$ cat config.mk
export PLATFORM = ihp-sg13g2
export DESIGN_NAME = mpq_sched_flat
export DESIGN_NICKNAME = d
export VERILOG_FILES = /design/src/rtl/mpq_sched_if.sv /design/src/rtl/mpq_sched.sv /design/src/flat_wrapper.sv
export SDC_FILE = /design/constraint.sdc
export NUM_CORES = 1
export LEC_CHECK = 0
export BUFFER_PORTS_ARGS = -buffer_cell sg13g2_buf_4
export CAP_MARGIN = 20
export CELL_PAD_IN_SITES_DETAIL_PLACEMENT = 0
export CELL_PAD_IN_SITES_GLOBAL_PLACEMENT = 1
export CORE_MARGIN = 22
export CORE_UTILIZATION = 42
export DETAILED_ROUTE_END_ITERATION = 10
export PLACE_DENSITY = 0.95
export SLEW_MARGIN = 20
export SYNTH_ARGS = -nofsm -noshare
export SYNTH_HDL_FRONTEND = slang
export SYNTH_SLANG_ARGS = --single-unit
$ cat constraint.sdc
create_clock -name clk -period 4 [get_ports clk]
set_input_delay 0.8 -clock clk [delete_from_list [all_inputs] [get_ports clk]]
set_output_delay 0.8 -clock clk [all_outputs]
set_load 0.05 [all_outputs]
$ cat src/rtl/mpq_sched_if.sv
// Command bus between mpq_sched and the max-priority-queue datapath.
// master = scheduler side (drives commands), slave = queue side (drives busy/done).
interface mpq_sched_if;
    logic       mpq_cmd_valid;
    logic [2:0] mpq_cmd;
    logic [7:0] mpq_index;
    logic [7:0] mpq_value;
    logic       mpq_busy;
    logic       mpq_done;

    modport master (
        output mpq_cmd_valid,
        output mpq_cmd,
        output mpq_index,
        output mpq_value,
        input  mpq_busy,
        input  mpq_done
    );

    modport slave (
        input  mpq_cmd_valid,
        input  mpq_cmd,
        input  mpq_index,
        input  mpq_value,
        output mpq_busy,
        output mpq_done
    );
endinterface

$ cat src/rtl/mpq_sched.sv
// Round-robin two-port command scheduler for the max-priority queue, with shadow occupancy.
// Optional per-requester grant/error counters are enabled by defining MPQ_SCHED_STATS_EN.
module mpq_sched #(
    parameter int DEPTH   = 255,
    parameter int BUSY_TO = 4,
    parameter int OCC_W   = 8
) (
    input  logic             clk,
    input  logic             rst,
    input  logic             req0_valid,
    input  logic [2:0]       req0_cmd,
    input  logic [7:0]       req0_index,
    input  logic [7:0]       req0_value,
    output logic             req0_ack,
    output logic             req0_err,
    input  logic             req1_valid,
    input  logic [2:0]       req1_cmd,
    input  logic [7:0]       req1_index,
    input  logic [7:0]       req1_value,
    output logic             req1_ack,
    output logic             req1_err,
    input  logic             occ_init_valid,
    input  logic [OCC_W-1:0] occ_init,
    mpq_sched_if.master      mpq,
    output logic [OCC_W-1:0] occ,
    output logic             sched_busy
`ifdef MPQ_SCHED_STATS_EN
    ,
    output logic [15:0]      grant_cnt0,
    output logic [15:0]      grant_cnt1,
    output logic [15:0]      err_cnt
`endif
);

    typedef enum logic [2:0] {
        IDLE,
        ISSUE,
        WAIT_BUSY,
        WAIT_CMPL,
        RESP
    } state_t;

    localparam int CNT_W = (BUSY_TO > 1) ? $clog2(BUSY_TO) : 1;
    localparam int CMP_W = (OCC_W > 8) ? OCC_W : 8;
    localparam logic [OCC_W-1:0] OCC_FULL = OCC_W'(DEPTH);
    localparam logic [CNT_W-1:0] CNT_LAST = CNT_W'(BUSY_TO - 1);

    localparam logic [2:0] CMD_EXTRACT  = 3'd1;
    localparam logic [2:0] CMD_INCREASE = 3'd2;
    localparam logic [2:0] CMD_INSERT   = 3'd3;
    localparam logic [2:0] CMD_WRITEOUT = 3'd4;

    state_t           state, state_n;
    logic             grant, grant_n;
    logic             last_grant, last_n;
    logic [2:0]       cmd_q, cmd_n;
    logic [7:0]       index_q, index_n;
    logic [7:0]       value_q, value_n;
    logic             err_q, err_n;
    logic [CNT_W-1:0] cnt, cnt_n;
    logic [OCC_W-1:0] occ_n;

    logic             pick;
    logic [2:0]       sel_cmd;
    logic [7:0]       sel_index;
    logic [7:0]       sel_value;
    logic             reject;
    logic             cmpl;

    // Arbitration and legality check of the candidate request, against the current occupancy
    always_comb begin
        pick = 1'b0;
        if (req0_valid && req1_valid) begin
            pick = ~last_grant;
        end else if (req1_valid) begin
            pick = 1'b1;
        end

        sel_cmd   = pick ? req1_cmd   : req0_cmd;
        sel_index = pick ? req1_index : req0_index;
        sel_value = pick ? req1_value : req0_value;

        reject = 1'b0;
        case (sel_cmd)
            CMD_EXTRACT:  reject = (occ == '0);
            CMD_INCREASE: reject = (CMP_W'(sel_index) >= CMP_W'(occ));
            CMD_INSERT:   reject = (occ == OCC_FULL);
            3'd5, 3'd6, 3'd7: reject = 1'b1;
            default:      reject = 1'b0;
        endcase
    end

    always_comb begin
        state_n = state;
        grant_n = grant;
        last_n  = last_grant;
        cmd_n   = cmd_q;
        index_n = index_q;
        value_n = value_q;
        err_n   = err_q;
        cnt_n   = cnt;
        occ_n   = occ;
        cmpl    = 1'b0;

        case (state)
            IDLE: begin
                if (occ_init_valid) begin
                    occ_n = occ_init;
                end else if (req0_valid || req1_valid) begin
                    grant_n = pick;
                    last_n  = pick;
                    cmd_n   = sel_cmd;
                    index_n = sel_index;
                    value_n = sel_value;
                    err_n   = reject;
                    cnt_n   = '0;
                    state_n = reject ? RESP : ISSUE;
                end
            end
            ISSUE: begin
                cnt_n   = '0;
                state_n = WAIT_BUSY;
            end
            WAIT_BUSY: begin
                if (mpq.mpq_busy) begin
                    state_n = WAIT_CMPL;
                end else if (cnt == CNT_LAST) begin
                    err_n   = 1'b1;
                    state_n = RESP;
                end else begin
                    cnt_n = cnt + CNT_W'(1);
                end
            end
            WAIT_CMPL: begin
                // Write-out signals completion with done; every other command by dropping busy
                cmpl = (cmd_q == CMD_WRITEOUT) ? mpq.mpq_done : ~mpq.mpq_busy;
                if (cmpl) begin
                    if (cmd_q == CMD_INSERT) begin
                        occ_n = occ + OCC_W'(1);
                    end else if (cmd_q == CMD_EXTRACT) begin
                        occ_n = occ - OCC_W'(1);
                    end
                    err_n   = 1'b0;
                    state_n = RESP;
                end
            end
            RESP: begin
                state_n = IDLE;
            end
            default: begin
                state_n = IDLE;
            end
        endcase
    end

    always_ff @(posedge clk or posedge rst) begin
        if (rst) begin
            state      <= IDLE;
            grant      <= 1'b0;
            last_grant <= 1'b1;
            cmd_q      <= '0;
            index_q    <= '0;
            value_q    <= '0;
            err_q      <= 1'b0;
            cnt        <= '0;
            occ        <= '0;
        end else begin
            state      <= state_n;
            grant      <= grant_n;
            last_grant <= last_n;
            cmd_q      <= cmd_n;
            index_q    <= index_n;
            value_q    <= value_n;
            err_q      <= err_n;
            cnt        <= cnt_n;
            occ        <= occ_n;
        end
    end

    // Outputs are registered from next-state values so they line up with the state they belong to
    always_ff @(posedge clk or posedge rst) begin
        if (rst) begin
            mpq.mpq_cmd_valid <= 1'b0;
            mpq.mpq_cmd       <= '0;
            mpq.mpq_index     <= '0;
            mpq.mpq_value     <= '0;
            req0_ack          <= 1'b0;
            req0_err          <= 1'b0;
            req1_ack          <= 1'b0;
            req1_err          <= 1'b0;
            sched_busy        <= 1'b0;
        end else begin
            mpq.mpq_cmd_valid <= (state_n == ISSUE);
            mpq.mpq_cmd       <= (state_n == ISSUE) ? cmd_n   : '0;
            mpq.mpq_index     <= (state_n == ISSUE) ? index_n : '0;
            mpq.mpq_value     <= (state_n == ISSUE) ? value_n : '0;
            req0_ack          <= (state_n == RESP) && !grant_n;
            req0_err          <= (state_n == RESP) && !grant_n && err_n;
            req1_ack          <= (state_n == RESP) && grant_n;
            req1_err          <= (state_n == RESP) && grant_n && err_n;
            sched_busy        <= (state_n != IDLE);
        end
    end

`ifdef MPQ_SCHED_STATS_EN
    always_ff @(posedge clk or posedge rst) begin
        if (rst) begin
            grant_cnt0 <= '0;
            grant_cnt1 <= '0;
            err_cnt    <= '0;
        end else begin
            if (req0_ack && (grant_cnt0 != 16'hFFFF)) begin
                grant_cnt0 <= grant_cnt0 + 16'd1;
            end
            if (req1_ack && (grant_cnt1 != 16'hFFFF)) begin
                grant_cnt1 <= grant_cnt1 + 16'd1;
            end
            if ((req0_err || req1_err) && (err_cnt != 16'hFFFF)) begin
                err_cnt <= err_cnt + 16'd1;
            end
        end
    end
`endif

endmodule

$ cat src/flat_wrapper.sv
// flat-port wrapper written by rule: the top's interface ports become plain ports
module mpq_sched_flat 
#(
    parameter int DEPTH   = 255,
    parameter int BUSY_TO = 4,
    parameter int OCC_W   = 8
)
  (clk, rst, req0_valid, req0_cmd, req0_index, req0_value, req0_ack, req0_err, req1_valid, req1_cmd, req1_index, req1_value, req1_ack, req1_err, occ_init_valid, occ_init, occ, sched_busy, mpq_mpq_cmd_valid, mpq_mpq_cmd, mpq_mpq_index, mpq_mpq_value, mpq_mpq_busy, mpq_mpq_done);
  mpq_sched_if mpq_i ();
  input  logic clk;
  input  logic rst;
  input  logic req0_valid;
  input  logic [2:0] req0_cmd;
  input  logic [7:0] req0_index;
  input  logic [7:0] req0_value;
  output logic req0_ack;
  output logic req0_err;
  input  logic req1_valid;
  input  logic [2:0] req1_cmd;
  input  logic [7:0] req1_index;
  input  logic [7:0] req1_value;
  output logic req1_ack;
  output logic req1_err;
  input  logic occ_init_valid;
  input  logic [OCC_W-1:0] occ_init;
  output logic [OCC_W-1:0] occ;
  output logic sched_busy;
  output wire logic [$bits(mpq_i.mpq_cmd_valid)-1:0] mpq_mpq_cmd_valid;
  output wire logic [$bits(mpq_i.mpq_cmd)-1:0] mpq_mpq_cmd;
  output wire logic [$bits(mpq_i.mpq_index)-1:0] mpq_mpq_index;
  output wire logic [$bits(mpq_i.mpq_value)-1:0] mpq_mpq_value;
  input wire logic [$bits(mpq_i.mpq_busy)-1:0] mpq_mpq_busy;
  input wire logic [$bits(mpq_i.mpq_done)-1:0] mpq_mpq_done;
  assign mpq_mpq_cmd_valid = mpq_i.mpq_cmd_valid;
  assign mpq_mpq_cmd = mpq_i.mpq_cmd;
  assign mpq_mpq_index = mpq_i.mpq_index;
  assign mpq_mpq_value = mpq_i.mpq_value;
  assign mpq_i.mpq_busy = mpq_mpq_busy;
  assign mpq_i.mpq_done = mpq_mpq_done;
  mpq_sched #(.DEPTH(DEPTH), .BUSY_TO(BUSY_TO), .OCC_W(OCC_W)) u_core (.clk(clk), .rst(rst), .req0_valid(req0_valid), .req0_cmd(req0_cmd), .req0_index(req0_index), .req0_value(req0_value), .req0_ack(req0_ack), .req0_err(req0_err), .req1_valid(req1_valid), .req1_cmd(req1_cmd), .req1_index(req1_index), .req1_value(req1_value), .req1_ack(req1_ack), .req1_err(req1_err), .occ_init_valid(occ_init_valid), .occ_init(occ_init), .mpq(mpq_i), .occ(occ), .sched_busy(sched_busy));
endmodule
* Word level (Yosys, flattened, before mapping)
Index checks and enable logic that the tools add are counted.
** Cells by class
- Bitwise gates (word level) :: 3
- Multiplexer cells :: 45
- Divide/modulo/power cells :: 0
- Shift operators :: 0
- Order comparisons :: 1
- Reduce and logical (&&, ||, !) cells :: 16
- $add $sub $neg :: 3
- Multipliers :: 0
- Eq/ne operators :: 23
** Operators with widths (count)
- $mux W8 :: 14
- $mux W3 :: 11
- $pmux W8 S2 :: 1
- $eq A3 B2 Y1 const B :: 5
- $eq A3 B3 Y1 const B :: 5
- $eq A3 B1 Y1 const B :: 4
- $pmux W3 S4 :: 1
- $mux W1 :: 11
- $add A8 B1 Y8 const B :: 1
- $eq A8 B8 Y1 const B :: 1
- $ge A8 B8 Y1 :: 1
- $logic_not A8 Y1 :: 1
- $mux W2 :: 4
- $ne A2 B2 Y1 const B :: 4
- $sub A8 B1 Y8 const B :: 1
- $pmux W2 S3 :: 1
- $reduce_bool A3 Y1 :: 2
- $logic_and A1 B1 Y1 :: 5
- $reduce_and A5 Y1 :: 1
- $ne A2 B1 Y1 const B :: 2
- $pmux W1 S4 :: 1
- $reduce_and A4 Y1 :: 1
- $logic_not A3 Y1 :: 1
- $ne A3 B1 Y1 const B :: 1
- other kinds (9) :: 11
** Word-level totals
- Flip-flop bits (word level) :: 60
- Input port bits :: 53
- Memory bits (read-only) :: 0
- Output and inout port bits :: 33
- Memory bits (writable) :: 0
- Word-level logic and storage cells :: 109
- Memories :: 0
- Bits in latches :: 0

* Depth between registers and ports, before layout
Gate-level depths: netlist of the first run.
- Depth in word-level cells :: 13
- Mapped depth :: 11
- Mapped depth without buffers :: 7

* Least setup slack after synthesis of the first run
Ideal clock, no wire load.
- Kind :: input to register
- Start point :: input req0_valid
- End point :: register u_core.mpq.mpq_index[6] (netlist name)
- Arrival :: 1.829 ns
- Stages :: 9
- Setup slack :: 2.050 ns
- Library setup time :: 0.121 ns
- Cells stage by stage :: nor2b_2 > o21ai_1 > nor4_2 > o21ai_1 > a221oi_1 > o21ai_1 > buf_4 > buf_8 > a21oi_2
** Between the ends
- Cells in the longest elaborated chain, start to end :: 12
- Elaborated cells between the ends (all ways) :: 23
- Those cells by class :: order compare: 1; eq/ne: 7; mux: 12; reduce/logical: 3
** Ends and longest elaborated chain
- start: declaration :: RTL line flat_wrapper.sv:12 : input logic req0_valid;
- parallel branches: the longest is 11 deep, another holds $ge A8 B8 Y1
- $mux W8 * :: RTL line mpq_sched.sv:195 : mpq.mpq_index <= (state_n == ISSUE) ? index_n : '0;
Mark *: on every way between the ends.
A chain may end at the register's enable or synchronous reset.

* Final worst setup path of the first run
- Start point :: input req0_valid
- End point :: register u_core.mpq.mpq_value[5] (netlist name)
** Between the ends
- Cells in the longest elaborated chain, start to end :: 12
- Elaborated cells between the ends (all ways) :: 24
- Those cells by class :: order compare: 1; eq/ne: 7; mux: 13; reduce/logical: 3
** Ends and longest elaborated chain
- parallel branches: the longest is 11 deep, another holds $ge A8 B8 Y1
- $mux W8 * :: RTL line mpq_sched.sv:196 : mpq.mpq_value <= (state_n == ISSUE) ? value_n : '0;
Marks and branches as above.

==> results.yml, run 1 <==
placed_design:
  portBuffers: 85
  gp_congestion: 0.555
  hpwlAfterDp_um: 9120
  placed_cell_area_um2: 5830
  place_ws_ps: 1310
yosys:
  syn_inst: 312
  synth_area_per_cell_um2: 14.9
  yosys_warnings: 1
  synth_area_leader_cell: "dfrbpq_1"
  syn_area_um2: 4660
  synth.distinct_cells: 33
  synthTopCellsByArea: "dfrbpq_1, nand2_1, o21ai_1, a21oi_1, nor2_1"
  seq_area_frac_synth_pct: 45.3
  ys_ff_latch: 43
  synth_nets: 365
  synth_top_area_share_pct: 45.3
floorplanning:
  dieArea_um2: 22300
  die_h_um: 149
  fp.dieW_um: 149
  n_tap_cell: 0
  rows: 27
  ios: 86
  core_area_um2: 10700
  initial_core_util_pct: 43.4
critical_path:
  cpMostUsedCell: "buf_1"
  cp_slowest_cell: "a221oi_1"
  timing.critical_path.cells: "buf_4 > nand2b_1 > buf_1 > buf_1 > and3_1 > nor3_1 > a221oi_1 > a221oi_1 > o21ai_1 > buf_1 > a21oi_1"
  crit_fanout: 8
  crit_type: "in -> reg"
  startpoint_type: "input port"
  cp-end-kind: "flip-flop"
  cp.required_ps: 4090
  cp.arrival_ps: 2570
  cp_slowest_stage_delay_ps: 320
route:
  firstDrtPassIters: 4
  wl_per_cell_um: 25.9
  drc: 0
  ant_nets: 0
  routed_wl_um: 10900
  viasPerCell: 6.01
  vias: 2523
  drtIter0Drc: 172
global_route:
  groute.usage.overall_pct: 6.87
  grt_max_degree: 9
  grt_pass1_vias: 2567
  grt_first_pass_wirelength_um: 17000
  overflow: 0
  antenna_found_initial: 0
min_path:
  hold_path.class: "reg -> reg"
cts:
  postCtsSetupBuffers: 0
  cts.sinks: 43
  cts_buffers: 9
  clkSlewWorstSetupHoldPaths_ps: 40
  clkLatencyLatePin_ps: 230
  ctsResizeCount: 0
  cts_max_path_buffers: 2
  htreeDepth: 3
  cts-root-buf: "buf_4"
  cts_tree: "done"
  ctsHoldBuffers: 0
power:
  power_density_nw_per_um2: 277
  cellLeakagePower_nw: 332
  power_mw: 1.66
  vdd_drop_max_mv: 3.09
timing:
  finalCritPeriodShare_pct: 62.0
  slew_violations: 0
  worst_pin_slew_ps: 414
  final_hold_viol_count: 0
  fmax_ghz: 0.403
  setup_violations: 0
  min_period_ps: 2480
  finalWorstSetupSlack_ps: 1520
  rsz0062_at_grt: "no"
  tns_ps: 0
  drv_fanout: 0
  slew_headroom_pct: 83.5
  skew_ps: 8.54
layout:
  diodes: 0
  fin_area_um2: 5990
  drive_gt1_share_pct: 24.8
  nNetsFinal: 470
  syn2layout_area_growth_pct: 28.7
job:
  maxCapViolCount: 0
outcome:
  outcome: "completed"
-- cells by family after synthesis --
group / after synthesis / synth area share [%]
AO/OA/AOI/OAI: 89 / 19.2
XOR/XNOR: 1 / 0.312
buffers and inverters: 37 / 7.60
flip-flops: 43 / 45.3
multiplexers: 4 / 1.56
AND/OR/NAND/NOR: 138 / 26.1
-- power breakdown --
part	total, mW	internal [mW]	switching (mW)
clock	0.181	0.0864	0.0945
combinational	0.656	0.256	0.400
sequential	0.822	0.751	0.0711
total	1.66	1.09	0.565
-- placed cells by master (no fill, tap or decap), types with 2 or more instances in the layout --
cell | netlist | routed
buf_4 | 3 | 94
nand2_1 | 43 | 43
dfrbpq_1 | 43 | 43
o21ai_1 | 32 | 32
a21oi_1 | 30 | 30
inv_1 | 20 | 25
nor2_1 | 25 | 25
buf_1 | 6 | 25
a22oi_1 | 14 | 14
nor3_1 | 13 | 13
nand3_1 | 13 | 13
nand2b_1 | 10 | 10
and2_1 | 7 | 7
nor2b_1 | 5 | 5
and3_1 | 5 | 5
a21o_1 | 5 | 5
a21oi_2 | 4 | 4
a221oi_1 | 4 | 4
nand3b_1 | 4 | 4
mux2_1 | 4 | 4
nor2b_2 | 2 | 2
and4_1 | 2 | 2
nand4_1 | 2 | 2
or3_1 | 2 | 2
-- layer usage --
metal | share of wire [%] | track usage (%) | wire length (µm) | vias up
Metal1 | - | - | - | 1328
Metal2 | 51 | 17.2 | 5600 | 1140
Metal3 | 46 | 11.0 | 5000 | 55
Metal4 | 2.6 | 0.0634 | 280 | 0
Metal5 | 0 | 0 | 0 | -
-- final timing paths --
kind	start	endpoint	slack, ps	depth (start not counted)
setup / recovery	req0_valid	u_core.mpq.mpq_value[5]	1520	11
hold / removal	u_core.cnt[1]	u_core.cnt[1]	300	2
setup reg to reg	u_core.last_grant	u_core.mpq.mpq_value[5]	1920	10
hold reg to reg	u_core.cnt[1]	u_core.cnt[1]	300	2
max in group asynchronous	rst	u_core.mpq.mpq_index[5]	2600	4
min in group asynchronous	rst	u_core.cnt[0]	870	2
-- per-stage QoR --
| step | util (%) | hold WS [ps] | std cells |
|---|---|---|---|
| 2_1_floorplan | - | 270 | 312 |
| 3_3_place_gp | 54.4 | 285 | 406 |
| 3_5_place_dp | 54.4 | 290 | 406 |
| 4_1_cts | 55.8 | 304 | 420 |
| 5_1_grt | 55.8 | 338 | 420 |
| 6_report | 55.8 | 301 | 420 |
-- layout make-up --
| class | count | area [µm²] |
|---|---|---|
| Clock buffer | 9 | 131 |
| Clock inverter | 5 | 27.2 |
| Fill cell | 614 | 4740 |
| Inverter | 21 | 116 |
| Multi-Input combinational cell | 232 | 2200 |
| Sequential cell | 43 | 2110 |
| Timing Repair Buffer | 110 | 1420 |
-- synth_stat cells, drive strengths merged --
master / n
a21o: 5
a21oi: 34
a221oi: 4
a22oi: 14
and2: 7
and3: 5
and4: 3
buf: 16
dfrbpq: 43
inv: 21
mux2: 4
nand2: 44
nand2b: 10
nand3: 13
nand3b: 4
nand4: 2
nor2: 25
nor2b: 7
nor3: 13
nor4: 2
o21ai: 32
or2: 1
or3: 2
xor2: 1
-- flip-flops by register name, summed over array words and instances (netlist names) --
name	cells
u_core.mpq.mpq_index	8
u_core.mpq.mpq_cmd	3
u_core.req1_err	1
u_core.req0_ack	1
u_core.req1_ack	1
u_core.mpq.mpq_cmd_valid	1
u_core.cnt	2
u_core.cmd_q	3
u_core.mpq.mpq_value	8
u_core.req0_err	1
u_core.grant	1
u_core.sched_busy	1
u_core.state	3
u_core.occ	8
u_core.last_grant	1
-- critical path, delay by kind of cell --
family                 cells  cell delay [ps]
and+or+nand+nor            3              410
AOI/OAI and AO/OA          4              750
buffers and inverters      4              600
Power figures use the tool's default switching activity.
==> run 2, diff against run 1 <==
--- a/config.mk
+++ b/config.mk
@@ -5,14 +5,15 @@
 export SDC_FILE = /design/constraint.sdc
 export NUM_CORES = 1
 export LEC_CHECK = 0
+export ABC_AREA = 1
 export BUFFER_PORTS_ARGS = -buffer_cell sg13g2_buf_4
 export CAP_MARGIN = 20
 export CELL_PAD_IN_SITES_DETAIL_PLACEMENT = 0
 export CELL_PAD_IN_SITES_GLOBAL_PLACEMENT = 1
 export CORE_MARGIN = 22
-export CORE_UTILIZATION = 42
+export CORE_UTILIZATION = 34
 export DETAILED_ROUTE_END_ITERATION = 10
-export PLACE_DENSITY = 0.95
+export PLACE_DENSITY = 0.88
 export SLEW_MARGIN = 20
 export SYNTH_ARGS = -nofsm -noshare
 export SYNTH_HDL_FRONTEND = slang
==> constraint.sdc (replaced) <==
create_clock -name clk -period 2.1 [get_ports clk]
set_input_delay 0.42 -clock clk [delete_from_list [all_inputs] [get_ports clk]]
set_output_delay 0.42 -clock clk [all_outputs]
set_load 0.05 [all_outputs]
==> results.yml, run 2 <==
outcome:
  outcome: "completed"
layout:
  diodes: 0
  syn2layout_area_growth_pct: 33.6
  mostFrequentLayoutCells: "buf_4, nand2_1, inv_1"
  multi_input_area_um2: 1850
  fin_cells: 407
  regArea_um2: 2110
  final_common_cell: "buf_4"
  fill_cells: 736
  fin_area_um2: 5740
  postLayoutCoreUtil_pct: 46.8
  drive_gt1_share_pct: 28.7
  nNetsFinal: 457
  reg_top3: "u_core.mpq.mpq_index: 8 flops, u_core.mpq.mpq_value: 8 flops, u_core.occ: 8 flops"
cts:
  ctsHoldBuffers: 0
  postCtsSetupBuffers: 0
  cts.sinks: 43
  ctsResizeCount: 0
  clkSlewWorstSetupHoldPaths_ps: 50
  cts_tree: "done"
  cts-root-buf: "buf_4"
  cts_buffers: 9
  cts_max_path_buffers: 2
  htreeDepth: 3
  clkLatencyLatePin_ps: 230
yosys:
  post_synth_and_or_nand_nor_area_fraction_pct: 26.8
  synth_area_per_cell_um2: 14.4
  ys.flop_type: "dfrbpq_1"
  synth.distinct_cells: 27
  synthTopCellsByArea: "dfrbpq_1, nand2_1, a21oi_1, inv_1, o21ai_1"
  synth_nets: 352
  synthMuxAreaShare_pct: 0
  synthXorXnorAreaFrac_pct: 2.03
  yosys-top-cells-count: "nand2_1, dfrbpq_1, inv_1"
  syn_area_um2: 4290
  synth_top_area_share_pct: 49.1
  syn_inst: 299
  yosys_warnings: 1
  synth_compound_area_share_pct: 14.3
  ys_ff_latch: 43
  synth_area_leader_cell: "dfrbpq_1"
  yosysMostFrequentCell: "nand2_1"
  seq_area_frac_synth_pct: 49.1
  synth_comb_area_leader: "simple AND/OR/NAND/NOR gates"
critical_path:
  cp.required_ps: 2200
  r2r-end: "u_core.mpq.mpq_value[1]"
  crit_type: "in -> reg"
  worst-r2r-cell-count: 15
  startpoint_type: "input port"
  crit_fanout: 8
  cp-end-kind: "flip-flop"
  regToRegSetupSlack_ps: 440
  r2r-start: "u_core.last_grant"
  cp.arrival_ps: 1790
route:
  firstDrtPassIters: 4
  drc: 0
  viasPerCell: 5.57
  drtIter0Drc: 122
  wl_per_cell_um: 24.2
  routed_wl_um: 9860
  vias: 2266
  ant_nets: 0
min_path:
  whs_path_depth: 2
  holdCritStartpoint: "u_core.cnt[1]"
  hold_path.class: "reg -> reg"
  hold_path_end: "u_core.cnt[1]"
timing:
  slew_violations: 0
  worst_pin_slew_ps: 255
  finalCritPeriodShare_pct: 80.1
  final_hold_viol_count: 0
  rsz0062_at_grt: "no"
  drv_fanout: 0
  setup_violations: 0
  skew_ps: 5.29
  slew_headroom_pct: 89.8
  min_period_ps: 1680
  tns_ps: 0
  fmax_ghz: 0.594
global_route:
  use_metal2_pct: 14.8
  use_metal3_pct: 8.54
  antenna_found_initial: 0
  grt.busiest_layer: "Metal2"
  grt_max_degree: 9
  grt_first_pass_wirelength_um: 15100
  overflow: 0
  groute.usage.overall_pct: 5.64
  grt.metal4_usage_pct: 0
  grt_pass1_vias: 2295
placed_design:
  portBuffers: 85
  gp_congestion: 0.543
  placed_cell_area_um2: 5580
  dp.cells: 393
  hpwlAfterDp_um: 8390
floorplanning:
  initial_core_util_pct: 35.0
  dieArea_um2: 24500
  core_area_um2: 12300
  n_tap_cell: 0
  fp.dieW_um: 156
  ios: 86
  rows: 29
  die_h_um: 156
power:
  power_density_nw_per_um2: 542
  cellLeakagePower_nw: 447
  vdd_drop_max_mv: 3.42
job:
  maxCapViolCount: 0
run 2: per-layer routing:
metal | routed length [µm] | vias up | part of all wire, %
Metal1 | - | 1219 | -
Metal2 | 5240 | 1012 | 53
Metal4 | 164 | 0 | 1.7
Metal5 | 0 | - | 0
Metal3 | 4450 | 35 | 45
run 2: report_power, final:
group / internal, mW / switching [mW]
Clock: 0.164 / 0.184
Sequential: 1.42 / 0.101
Combinational: 0.463 / 0.776
run 2: area by class of cell:
cell class | count | share of cell area (%)
clock buffers | 9 | 2.28
clock inverters | 5 | 0.474
inverters | 42 | 4.21
multi-input cells | 208 | 32.3
flip-flops and latches | 43 | 36.7
repair buffers | 100 | 24.0
run 2: worst max path at each step:
stage,start,endpoint,cells after the start
floorplan,req0_valid,u_core.mpq.mpq_index[0],20
global placement,req0_valid,u_core.mpq.mpq_value[2],20
detailed placement,req0_valid,u_core.mpq.mpq_value[1],15
CTS,req0_valid,u_core.mpq.mpq_value[1],15
global route,req0_valid,u_core.mpq.mpq_value[1],20
finish,req0_valid,u_core.mpq.mpq_value[1],15
run 2: worst max-delay path, cell delays in order:
cell     delay, ps
buf_4           60
nand2_2         60
nand2_2        140
buf_8          130
buf_1           80
o21ai_1        180
inv_1           70
a22oi_1         80
nand2_1         60
nand2_1         50
nand2_2         70
nor2_2         110
inv_4           50
buf_1          140
a21oi_1         90
run 2: cells by family after synthesis:
| logic type | count (synthesis) |
|---|---|
| buffers and inverters | 48 |
| and+or+nand+nor | 138 |
| DFF | 43 |
| xor gates and xnor gates | 6 |
| AOI/OAI and AO/OA | 64 |
run 2: per-stage QoR:
| stage | power [mW] | hold slack (ps) | setup slack (ps) |
|---|---|---|---|
| after floorplan | 2.38 | 261 | 536 |
| after global placement | 2.77 | 272 | 241 |
| after detailed placement | 2.78 | 284 | 174 |
| after CTS | 3.13 | 298 | 418 |
| after global routing | 3.29 | 310 | 255 |
| final | 3.11 | 296 | 417 |
==> run 3, diff against run 2 <==
--- a/config.mk
+++ b/config.mk
@@ -5,15 +5,15 @@
 export SDC_FILE = /design/constraint.sdc
 export NUM_CORES = 1
 export LEC_CHECK = 0
-export ABC_AREA = 1
+export ABC_AREA = 0
 export BUFFER_PORTS_ARGS = -buffer_cell sg13g2_buf_4
 export CAP_MARGIN = 20
 export CELL_PAD_IN_SITES_DETAIL_PLACEMENT = 0
 export CELL_PAD_IN_SITES_GLOBAL_PLACEMENT = 1
 export CORE_MARGIN = 22
-export CORE_UTILIZATION = 34
+export CORE_UTILIZATION = 39
 export DETAILED_ROUTE_END_ITERATION = 10
-export PLACE_DENSITY = 0.88
+export PLACE_DENSITY = 0.92
 export SLEW_MARGIN = 20
 export SYNTH_ARGS = -nofsm -noshare
 export SYNTH_HDL_FRONTEND = slang
==> constraint.sdc (replaced) <==
create_clock -name clk -period 1.65 [get_ports clk]
set_input_delay 0.33 -clock clk [delete_from_list [all_inputs] [get_ports clk]]
set_output_delay 0.33 -clock clk [all_outputs]
set_load 0.05 [all_outputs]
==> results.yml, run 3 (synthesis gave the netlist of run 1 again) <==
route:
  drtIter0Drc: 146
  vias: 2646
  wl_metal4_um: 360
  viasPerCell: 6.01
  ant_nets: 0
  wl_metal2_um: 5580
  routed_wl_um: 11300
  wl_metal3_um: 5390
  drc: 0
  firstDrtPassIters: 4
  wl_per_cell_um: 25.8
power:
  power_mw: 4.09
  cellLeakagePower_nw: 370
  power_density_nw_per_um2: 664
  vdd_drop_max_mv: 9.60
global_route:
  overflow: 0
  grt_max_degree: 9
  grt_first_pass_wirelength_um: 17200
  antenna_found_initial: 0
  groute.usage.overall_pct: 6.49
  grt_pass1_vias: 2664
cts:
  clkLatencyLatePin_ps: 230
  htreeDepth: 3
  cts-root-buf: "buf_4"
  cts.sinks: 43
  ctsHoldBuffers: 0
  cts_tree: "done"
  cts_max_path_buffers: 2
  cts_buffers: 9
  clkSlewWorstSetupHoldPaths_ps: 50
timing:
  slew_violations: 0
  min_period_ps: 1530
  rsz0062_at_grt: "no"
  finalCritPeriodShare_pct: 92.7
  finalWorstSetupSlack_ps: 121
  timing.hold.ws_ps: 269
  drv_fanout: 0
  fmax_ghz: 0.654
  skew_ps: 4.44
  final_hold_viol_count: 0
  worst_pin_slew_ps: 313
  setup_violations: 0
  slew_headroom_pct: 87.5
floorplanning:
  rows: 28
  n_tap_cell: 0
  fp.dieW_um: 153
  dieArea_um2: 23500
  core_area_um2: 11500
  initial_core_util_pct: 40.4
  die_h_um: 153
  ios: 86
layout:
  syn2layout_area_growth_pct: 32.5
  postLayoutCoreUtil_pct: 53.5
  mostFrequentLayoutCells: "buf_4, nand2_1, dfrbpq_1"
  drive_gt1_share_pct: 25.9
  nNetsFinal: 490
  final_common_cell: "buf_4"
  diodes: 0
  reg_top3: "u_core.mpq.mpq_index: 8 flops, u_core.mpq.mpq_value: 8 flops, u_core.occ: 8 flops"
  fin_cells: 440
  fill_cells: 680
critical_path:
  timing.critical_path.cells: "nand2b_2 > buf_4 > and3_1 > nor2_1 > a221oi_1 > a221oi_1 > o21ai_1 > buf_1 > buf_1 > nand2_1"
  cp_slowest_cell: "o21ai_1"
  worst-r2r-cell-count: 10
  cp-startpoint: "u_core.last_grant"
  cp.required_ps: 1770
  crit_type: "reg -> reg"
  cp.arrival_ps: 1650
  crit_fanout: 7
  r2r-start: "u_core.last_grant"
  startpoint_type: "flip-flop"
  path_depth: 10
  critical-path-top-delay-family: "compound AO/OA/AOI/OAI gates"
  cp_slowest_stage_delay_ps: 230
  cp-end-kind: "flip-flop"
  critical_path_buf_inv_count: 3
placed_design:
  hpwlAfterDp_um: 9490
  portBuffers: 85
  dp.cells: 425
  gp_congestion: 0.589
  place_ws_ps: -114
job:
  maxCapViolCount: 0
min_path:
  whs_path_depth: 3
  hold_path.class: "in -> reg"
  holdCritStartpoint: "req1_value[5]"
outcome:
  outcome: "completed"
==> run 3: layout make-up <==
type	count	area (µm²)	share of cell area (%)
multi-input combinational	232	2210	35.8
sequential	43	2110	34.2
timing repair buffer	130	1580	25.6
clock buffer	9	131	2.12
inverter	21	116	1.88
clock inverter	5	27.2	0.441
==> run 3: tightest hold or removal path: cells and delay by family <==
| family | cells | cell delay (ps) |
|---|---|---|
| compound gates | 1 | 50 |
| buf+inv | 1 | 60 |
| simple gates | 1 | 30 |
==> run 3: per-stage QoR <==
step | setup TNS, ps | area [µm²]
CTS | 0 | 6140
global placement | 0 | 5980
finish | 0 | 6170
floorplan | 0 | 4660
global route | 0 | 6170
detailed placement | -1460 | 5980
==> run 3: per-layer routing <==
metal	global-route usage [%]	share of wire, %	vias to the layer above
Metal4	0.214	3.2	0
Metal1	-	-	1365
Metal2	15.5	49	1210
Metal5	0	0	-
Metal3	10.8	48	71
==> run 3: final timing paths <==
path                                                  to  slack (ps)
worst max-delay path                     u_core.state[0]         120
worst min-delay path             u_core.mpq.mpq_value[5]         270
worst max register to register           u_core.state[0]         120
worst min register to register             u_core.cnt[1]         300
max in group asynchronous        u_core.mpq.mpq_index[5]         780
min in group asynchronous       u_core.mpq.mpq_cmd_valid         440
==> run 3: timing repair <==
item | 4_1_cts | 5_1_grt
endpoints found under the setup margin | 0 | 16
gates resized for setup | 0 | 4
setup buffers | 0 | 1
==> run 3: power breakdown <==
group / switching [mW] / total (mW) / internal [mW]
clock network: 0.238 / 0.447 / 0.209
registers: 0.181 / 2.00 / 1.82
logic: 0.979 / 1.65 / 0.667
total: 1.40 / 4.09 / 2.70
